**src/rtl/lsu_mem_ctrl.sv**
```systemverilog
// Load/store controller in front of the data memory: validates one request at a time,
// issues a single synchronous memory access and returns a registered completion pulse.
module lsu_mem_ctrl #(
  parameter int unsigned MEM_WORDS = 64,
  parameter int unsigned CNT_W     = 16
) (
  input  logic             clk,
  input  logic             rst_n,
  input  logic             req_valid,
  output logic             req_ready,
  input  logic             req_is_store,
  input  logic [2:0]       req_funct3,
  input  logic [31:0]      req_addr,
  input  logic [31:0]      req_wdata,
  input  logic [4:0]       req_rd,
  output logic [31:0]      mem_addr,
  output logic [31:0]      mem_wdata,
  output logic             mem_read,
  output logic             mem_write,
  output logic [2:0]       mem_size,
  input  logic [31:0]      mem_rdata,
  output logic             done_valid,
  output logic             done_is_load,
  output logic [4:0]       done_rd,
  output logic [31:0]      done_data,
  output logic             err_misalign,
  output logic             err_bounds,
  output logic             err_illegal,
  output logic [CNT_W-1:0] load_cnt,
  output logic [CNT_W-1:0] store_cnt,
  output logic [CNT_W-1:0] err_cnt
);

  typedef enum logic [2:0] {StIdle, StCheck, StIssue, StCapture, StDone} state_e;

  state_e      state_q, state_d;
  logic        is_store_q;
  logic [2:0]  funct3_q;
  logic [31:0] addr_q, wdata_q;
  logic [4:0]  rd_q;
  // Error vector ordering: {illegal, misalign, bounds}
  logic [2:0]  err_q, err_d;
  logic [2:0]  size_d;
  logic        illegal, misalign, oob;

  logic [31:0] mem_addr_q, mem_wdata_q, done_data_q;
  logic [2:0]  mem_size_q;
  logic        done_is_load_q;
  logic [4:0]  done_rd_q;
  logic [CNT_W-1:0] load_cnt_q, store_cnt_q, err_cnt_q;

  function automatic logic [CNT_W-1:0] sat_inc(input logic [CNT_W-1:0] v);
    return (&v) ? v : v + CNT_W'(1);
  endfunction

  always_comb begin
    size_d  = 3'b000;
    illegal = 1'b0;
    if (is_store_q) begin
      case (funct3_q)
        3'b000:  size_d = 3'b001;
        3'b001:  size_d = 3'b010;
        3'b010:  size_d = 3'b011;
        default: illegal = 1'b1;
      endcase
    end else begin
      case (funct3_q)
        3'b000:  size_d = 3'b001;
        3'b001:  size_d = 3'b010;
        3'b010:  size_d = 3'b011;
        3'b100:  size_d = 3'b101;
        3'b101:  size_d = 3'b110;
        default: illegal = 1'b1;
      endcase
    end
    // Each memory entry holds one access, so every size needs word alignment.
    misalign = (addr_q[1:0] != 2'b00);
    oob      = ({2'b00, addr_q[31:2]} >= MEM_WORDS);
    if (illegal)       err_d = 3'b100;
    else if (misalign) err_d = 3'b010;
    else if (oob)      err_d = 3'b001;
    else               err_d = 3'b000;
  end

  always_comb begin
    state_d = state_q;
    unique case (state_q)
      StIdle:    if (req_valid) state_d = StCheck;
      StCheck:   state_d = (err_d != 3'b000) ? StDone : StIssue;
      StIssue:   state_d = is_store_q ? StDone : StCapture;
      StCapture: state_d = StDone;
      StDone:    state_d = StIdle;
      default:   state_d = StIdle;
    endcase
  end

  always_ff @(posedge clk or negedge rst_n) begin
    if (!rst_n) begin
      state_q    <= StIdle;
      is_store_q <= 1'b0;
      funct3_q   <= 3'b000;
      addr_q     <= '0;
      wdata_q    <= '0;
      rd_q       <= '0;
      err_q      <= 3'b000;
    end else begin
      state_q <= state_d;
      if (state_q == StIdle && req_valid) begin
        is_store_q <= req_is_store;
        funct3_q   <= req_funct3;
        addr_q     <= req_addr;
        wdata_q    <= req_wdata;
        rd_q       <= req_rd;
      end
      if (state_q == StCheck) err_q <= err_d;
    end
  end

  // Memory-side and completion registers; loaded only on the transitions that drive them.
  always_ff @(posedge clk or negedge rst_n) begin
    if (!rst_n) begin
      mem_addr_q     <= '0;
      mem_wdata_q    <= '0;
      mem_size_q     <= 3'b000;
      done_data_q    <= '0;
      done_is_load_q <= 1'b0;
      done_rd_q      <= '0;
      load_cnt_q     <= '0;
      store_cnt_q    <= '0;
      err_cnt_q      <= '0;
    end else begin
      unique case (state_q)
        StCheck: begin
          if (err_d == 3'b000) begin
            mem_addr_q  <= {2'b00, addr_q[31:2]};
            mem_size_q  <= size_d;
            mem_wdata_q <= wdata_q;
          end else begin
            done_data_q    <= '0;
            done_is_load_q <= ~is_store_q;
            done_rd_q      <= rd_q;
          end
        end
        StIssue: begin
          if (is_store_q) begin
            done_data_q    <= '0;
            done_is_load_q <= 1'b0;
            done_rd_q      <= rd_q;
          end
        end
        StCapture: begin
          // Memory already sign/zero extended the data.
          done_data_q    <= mem_rdata;
          done_is_load_q <= 1'b1;
          done_rd_q      <= rd_q;
        end
        StDone: begin
          if (err_q != 3'b000) err_cnt_q   <= sat_inc(err_cnt_q);
          else if (is_store_q) store_cnt_q <= sat_inc(store_cnt_q);
          else                 load_cnt_q  <= sat_inc(load_cnt_q);
        end
        default: ;
      endcase
    end
  end

  assign req_ready    = (state_q == StIdle);
  assign mem_read     = (state_q == StIssue) && !is_store_q;
  assign mem_write    = (state_q == StIssue) && is_store_q;
  assign mem_addr     = mem_addr_q;
  assign mem_wdata    = mem_wdata_q;
  assign mem_size     = mem_size_q;
  assign done_valid   = (state_q == StDone);
  assign done_is_load = done_is_load_q;
  assign done_rd      = done_rd_q;
  assign done_data    = done_data_q;
  assign err_illegal  = done_valid & err_q[2];
  assign err_misalign = done_valid & err_q[1];
  assign err_bounds   = done_valid & err_q[0];
  assign load_cnt     = load_cnt_q;
  assign store_cnt    = store_cnt_q;
  assign err_cnt      = err_cnt_q;

endmodule

```
**config.mk**
```make
export PLATFORM = ihp-sg13g2
export DESIGN_NAME = lsu_mem_ctrl
export DESIGN_NICKNAME = d
export VERILOG_FILES = /design/src/rtl/lsu_mem_ctrl.sv
export SDC_FILE = /design/constraint.sdc
export NUM_CORES = 1
export LEC_CHECK = 0
export ABC_AREA = 1
export BUFFER_PORTS_ARGS = -buffer_cell sg13g2_buf_1
export CELL_PAD_IN_SITES_DETAIL_PLACEMENT = 0
export CELL_PAD_IN_SITES_GLOBAL_PLACEMENT = 1
export CORE_UTILIZATION = 46
export DETAILED_ROUTE_END_ITERATION = 16
export GPL_ROUTABILITY_DRIVEN = 1
export PLACE_DENSITY = 0.95
export SLEW_MARGIN = 20
export SYNTH_ARGS = -nofsm -noshare
export SYNTH_HDL_FRONTEND = slang
export SYNTH_SLANG_ARGS = --single-unit
```
**constraint.sdc**
```tcl
create_clock -name clk -period 3 [get_ports clk]
set_input_delay 0.3 -clock clk [delete_from_list [all_inputs] [get_ports clk]]
set_output_delay 0.3 -clock clk [all_outputs]
set_load 0.05 [all_outputs]
```
==> run_results.csv, run 1 <==
group,metric,value,unit
grt,grt_pass1_wl,53020,µm
place,place.port_buffers,265,
cts,postCtsHoldBufs,0,
timing,clock.fmax,0.4623,GHz
cells_and_area,final_common_cell,"buf_1",
timing,setup_viol_count_final,0,
place,hpwlAfterDp,27530,µm
timing,tns,0,ns
timing,min_period_over_period,0.7210,
timing,drv_fanout,0,
cts,clock-sinks,230,
setup_path,path_class,"register to register",
floorplanning,die_x,230.4,µm
drt,routed_wl,33820,µm
setup_path,cp.arrival,2.33,ns
setup_path,critPathSlowestCell,"nand3_1",
floorplanning,die_area,53100,µm²
cells_and_area,area_delta_synth_final,22.02,%
setup_path,rrSetupSlack,0.84,ns
grt,grt_max_degree,9,
power_and_ir_drop,power_density,375.7,nW/µm²
cells_and_area,drive_gt1_frac,0.04829,
cts,path_clk_slew,0.02,ns
floorplanning,rows,51,
place,gp_congestion,0.5660,
grt,grt_pass1_vias,7600,
setup_path,rr_worst_depth,15,
setup_path,crit_path_cell_trace,"nand2_2, nor2b_2, nand2_1, nor2b_1, nand2_1, nor2b_2, nand2_1, nor2b_2, nand4_1, nor2b_2, nand3_1, nand2_2, buf_1, nand2_1, nand2_1",
logic_synthesis,syn_inst,930,
logic_synthesis,ys_seq_elements,230,
cells_and_area,design_area,21440,µm²
power_and_ir_drop,finalPower,8.053,mW
timing,fin_worst_skew,0.007406,ns
setup_path,crit_top_cell,"nand2_1",
floorplanning,num_io_pins,268,
timing,slew_headroom,0.8766,
worst_hold_path,hold_class,"primary input to register",
drt,post-route-drc-count,0,
setup_path,critPathMaxFanout,8,
grt,grt-ovfl-total,0,
floorplanning,fp.coreArea,37570,µm²
setup_path,required,3.16,ns
logic_synthesis,avgSynthCellArea,18.89,µm²
setup_path,startpoint,"load_cnt[0]",
drt,dr.pass1.iters,4,
cts,clk_path_buf_depth,3,
cts,cts_resized,0,
logic_synthesis,synth_top_area_share,0.6413,
cts,cts-root-buf,"buf_8",
cells_and_area,layout.nets,1390,
setup_path,end_kind,"register",
timing,fin_crit,2.163,ns
logic_synthesis,synthTopCellsByArea,"dfrbpq_1 (64%), nand2_1 (6.6%), mux2_1 (5.1%)",
logic_synthesis,synth_top_cell_by_area,"dfrbpq_1",
setup_path,r2r-end,"load_cnt[10]",
drt,drtIter0Drc,351,
cts,htreeDepth,3,
logic_synthesis,synth_cell_types,25,
setup_path,timing.rr.start,"load_cnt[0]",
drt,viasPerCell,5.575,
setup_path,worstSetupStartpointType,"register",
power_and_ir_drop,ir_worst_vdd,4.915,mV
cts,clk_latency,0.28,ns
timing,hold_violations,0,
cells_and_area,antennaDiodeCount,0,
cts,cts_made_buffers,38,
setup_path,critical_path.max_stage_delay,0.29,ns
floorplanning,taps,0,
grt,grt_usage,0.08385,
cells_and_area,final_cell_mix,"buf_1 (354), dfrbpq_1 (230), nand2_1 (160), inv_1 (98), o21ai_1 (75)",
flow_run,maxCapViolCount,0,
outcome,status,"finished, final reports clean",
logic_synthesis,yosysWarnings,1,
cts,cts_tree,"built",
logic_synthesis,seq_area_frac_synth,0.6413,
place,placed_area,19770,µm²
grt,grt_antenna_before_repair,0,
drt,vias,7158,
drt,ant_nets,0,
timing,report.final.slew_viol_count,0,
drt,wl_per_cell,26.34,µm
floorplanning,start_util,0.4676,
timing,worst_slew_pin_slew,0.3093,ns
timing,rsz0062_at_grt,"no",
power_and_ir_drop,p_leak,1139,nW
logic_synthesis,syn_area,17570,µm²
cts,postCtsSetupBuffers,0,
floorplanning,die_y,230.4,µm
setup_path,cp-endpoint,"load_cnt[10]",
-- final cells by class --
type	count	area [µm²]
fillers	1982	16130
flip-flops and latches	230	11270
multi-input cells	556	5363
repair buffers	356	2587
clock buffers	41	1664
inverters	98	533.4
tie cells	2	14.52
clock inverters	1	7.258
-- stage by stage --
step,hold WS [ns],util,instances,setup slack [ns]
floorplan,0.2691,-,931,1.146
global placement,0.2638,0.5261,1242,0.9266
detailed placement,0.2652,0.5261,1242,0.8508
CTS,0.1597,0.5706,1284,0.8339
global route,0.1505,0.5706,1284,0.6080
finish,0.1867,0.5706,1284,0.8371
-- cell usage after synthesis (all sizes together) --
cell	count
nor2b	45
o21ai	75
a21oi	45
a22oi	2
nor2	59
mux2	49
nand2	165
nand4	5
xnor2	19
nand3b	2
tielo	1
nor3	8
nor4	6
buf	45
nand3	61
xor2	13
dfrbpq	230
nand2b	2
inv	98
-- power by group --
part	total [mW]	switching (mW)	internal [mW]
clock	2.64	0.868	1.77
combinational	0.761	0.490	0.271
sequential	4.66	0.130	4.53
-- cell families after synthesis --
group | share of synthesized area
other | 0.0004131
xor gates and xnor gates | 0.02644
DFF | 0.6413
and+or+nand+nor | 0.1650
muxes | 0.05060
buffers and inverters | 0.05298
AOI/OAI and AO/OA | 0.06320
-- worst min-delay path by stage --
| stage | from | to | slack (ns) | depth (start not counted) |
|---|---|---|---|---|
| 2_1_floorplan | rd_q[4] | rd_q[4] | 0.27 | 2 |
| 3_3_place_gp | mem_addr[20] | mem_addr[20] | 0.26 | 1 |
| 3_5_place_dp | mem_addr[16] | mem_addr[16] | 0.27 | 1 |
| 4_1_cts | mem_rdata[31] | done_data[31] | 0.16 | 3 |
| 5_1_grt | mem_rdata[1] | done_data[1] | 0.15 | 3 |
| 6_report | mem_rdata[31] | done_data[31] | 0.19 | 3 |
-- critical path: cells and delay by family (launching register included) --
kind	cells	cell delay [ns]
simple gates	14	1.62
flops	1	0.23
buf+inv	1	0.19
-- layer usage --
metal   up-vias  GRT usage  wire length [µm]
Metal5        -          0                 0
Metal4        0  0.0004075               526
Metal3       78     0.1315             14820
Metal2     3200     0.2120             18480
Metal1     3880          -                 -
-- flip-flops by register name, indices dropped and copies added, names as in the netlist, 16 cells and up --
| signal | cells |
|---|---|
| load_cnt | 16 |
| err_cnt | 16 |
| mem_addr | 30 |
| wdata_q | 32 |
| done_data | 32 |
| addr_q | 32 |
| mem_wdata | 32 |
| store_cnt | 16 |
(Power assumes the default switching activity.)
==> run 2: changes to the inputs <==
--- a/config.mk
+++ b/config.mk
@@ -9,10 +9,10 @@
 export BUFFER_PORTS_ARGS = -buffer_cell sg13g2_buf_1
 export CELL_PAD_IN_SITES_DETAIL_PLACEMENT = 0
 export CELL_PAD_IN_SITES_GLOBAL_PLACEMENT = 1
-export CORE_UTILIZATION = 46
+export CORE_UTILIZATION = 43
 export DETAILED_ROUTE_END_ITERATION = 16
 export GPL_ROUTABILITY_DRIVEN = 1
-export PLACE_DENSITY = 0.95
+export PLACE_DENSITY = 0.92
 export SLEW_MARGIN = 20
 export SYNTH_ARGS = -nofsm -noshare
 export SYNTH_HDL_FRONTEND = slang
==> constraint.sdc (replaced) <==
create_clock -name clk -period 2 [get_ports clk]
set_input_delay 0.2 -clock clk [delete_from_list [all_inputs] [get_ports clk]]
set_output_delay 0.2 -clock clk [all_outputs]
set_load 0.05 [all_outputs]
==> run 2 against run 1 <==
Effect of this change: critical path depth unchanged; cell count increased by 1.5%; fmax increased by 16%; non-clock buffer count increased by 19; largest cell class unchanged.
==> run_results.csv, run 2 (synthesis results as in run 1) <==
group,metric,value,unit
power_and_ir_drop,power_switching,2.239,mW
cts,htreeDepth,3,
cts,postCtsHoldBufs,0,
power_and_ir_drop,pwr-share-seq,0.577,
timing,fin_worst_skew,0.01070,ns
drt,metal2Wirelength,18000,µm
place,place.port_buffers,265,
drt,wl_metal4,427,µm
cells_and_area,antennaDiodeCount,0,
floorplanning,die_area,56230,µm²
drt,metal3_length,15610,µm
timing,hold_violations,0,
timing,drv_fanout,0,
setup_path,rr_worst_depth,15,
cells_and_area,final_cell_mix,"buf_1 (360), dfrbpq_1 (230), nand2_1 (159), inv_1 (98), o21ai_1 (75)",
setup_path,end_kind,"register",
worst_hold_path,min_to,"done_data[14]",
floorplanning,rows,53,
place,gp_congestion,0.5671,
timing,slew_headroom,0.8445,
power_and_ir_drop,ir_worst_vdd,9.845,mV
drt,dr.pass1.iters,4,
cts,cts_made_buffers,38,
timing,worst_slew_pin_slew,0.3900,ns
power_and_ir_drop,p_leak,1320,nW
worst_hold_path,hold_class,"primary input to register",
cells_and_area,final-seq-area,11270,µm²
power_and_ir_drop,combPwrFrac,0.095,
floorplanning,die_x,237.1,µm
cells_and_area,fin_util,0.5358,
power_and_ir_drop,internal_power,9.860,mW
grt,grt_max_degree,9,
setup_path,required,2.16,ns
cells_and_area,layout.nets,1409,
cts,path_clk_slew,0.02,ns
setup_path,r2r-end,"load_cnt[7]",
power_and_ir_drop,finalPower,12.10,mW
floorplanning,fp.coreArea,40390,µm²
cells_and_area,fin_cells,1303,
floorplanning,num_io_pins,268,
grt,grt_pass1_vias,7593,
timing,report.final.slew_viol_count,0,
cells_and_area,area_delta_synth_final,23.19,%
drt,routed_wl,34040,µm
worst_hold_path,hold-path-cell-count,3,
power_and_ir_drop,p_clk_frac,0.328,
floorplanning,taps,0,
timing,tns,0,ns
timing,min_period_over_period,0.9310,
setup_path,path_class,"register to register",
cts,clk_path_buf_depth,3,
power_and_ir_drop,switching_share,0.1850,
grt,grt_antenna_before_repair,0,
floorplanning,die_y,237.1,µm
drt,vias,7234,
cells_and_area,drive_gt1_frac,0.05909,
power_and_ir_drop,power_density,559.1,nW/µm²
outcome,status,"finished, final reports clean",
floorplanning,start_util,0.4350,
timing,setup_viol_count_final,0,
setup_path,worstSetupStartpointType,"register",
cells_and_area,final_common_cell,"buf_1",
grt,grt-ovfl-total,0,
flow_run,maxCapViolCount,0,
grt,grt_pass1_wl,52540,µm
cts,cts_tree,"built",
worst_hold_path,hold_start,"mem_rdata[14]",
cells_and_area,nFillCells,2144,
setup_path,critPathMaxFanout,8,
cts,clk_latency,0.29,ns
place,dp.cells,1254,
drt,wl_per_cell,26.12,µm
grt,grt_usage,0.07933,
place,hpwlAfterDp,27240,µm
timing,fin_crit,1.862,ns
timing,clock.fmax,0.5370,GHz
drt,post-route-drc-count,0,
cts,clock-sinks,230,
drt,viasPerCell,5.552,
cells_and_area,multi_input_area,5371,µm²
setup_path,timing.rr.start,"load_cnt[0]",
setup_path,rrSetupSlack,0.14,ns
drt,drtIter0Drc,329,
setup_path,cp.arrival,2.02,ns
cts,cts-root-buf,"buf_8",
drt,ant_nets,0,
[run 2: cell types whose count changed in the layout (fill, tap and decap cells not counted), sizes merged]
| cell | change |
|---|---|
| buf | +19 |
[run 2: routing by layer]
metal / up-vias / share of wire / global-route usage
Metal1: 3927 / - / -
Metal2: 3207 / 0.53 / 0.1912
Metal3: 98 / 0.46 / 0.1316
Metal4: 2 / 0.013 / 0
Metal5: - / 0.00015 / 0
[run 2: worst max-delay path, cell delays in order (launching register included)]
cell and delay, ns:
dfrbpq_1 0.24, nand2_2 0.09, nor2b_2 0.07, nand2_1 0.10, nor2b_2 0.09, nand2_2 0.08, nor2b_2 0.07, nand2_1 0.10
nor2b_2 0.10, nand4_1 0.17, nor2b_2 0.10, nand3_1 0.16, buf_1 0.11, buf_1 0.13, nand3_1 0.07, nand2_1 0.07
[run 2: how the worst max path moves through the flow]
stage,startpoint,endpoint,cells past startpoint
after floorplan,load_cnt[0],load_cnt[9],16
after global placement,load_cnt[0],load_cnt[12],15
after detailed placement,load_cnt[0],load_cnt[7],15
after CTS,load_cnt[0],load_cnt[7],15
after global routing,load_cnt[0],load_cnt[7],15
final,load_cnt[0],load_cnt[7],15
[run 2: through the flow]
step                area [µm²]  hold slack, ns  setup WS (ns)
global route             21640         0.04307       -0.01298
detailed placement       19910          0.2657        0.05925
floorplan                17580          0.2691         0.1455
finish                   21640         0.07778         0.1379
global placement         19910          0.2632         0.2098
CTS                      21580         0.05262        0.05090
[run 2: timing repair]
action                                  4_1_cts  5_1_grt
endpoints found under the setup margin        0       29
resized for setup                             0        3
hold endpoints to repair                      0        0
setup buffers                                 0        7
[run 2: area by class of cell]
class,instances,share of cell area
Inverter,98,0.02465
Tie cell,2,0.0006707
Multi-Input combinational cell,556,0.2482
Sequential cell,230,0.5206
Clock inverter,1,0.0003353
Clock buffer,41,0.07688
Timing Repair Buffer,375,0.1287
[run 2: power groups by stage]
stage	sequential, mW	clock, mW	combinational, mW
after floorplan	7.21	0	0.569
final	6.98	3.97	1.15
after detailed placement	7.03	0	1.16
after global routing	7.02	4.20	1.26
after CTS	6.98	4.02	1.17
after global placement	7.01	0	1.14
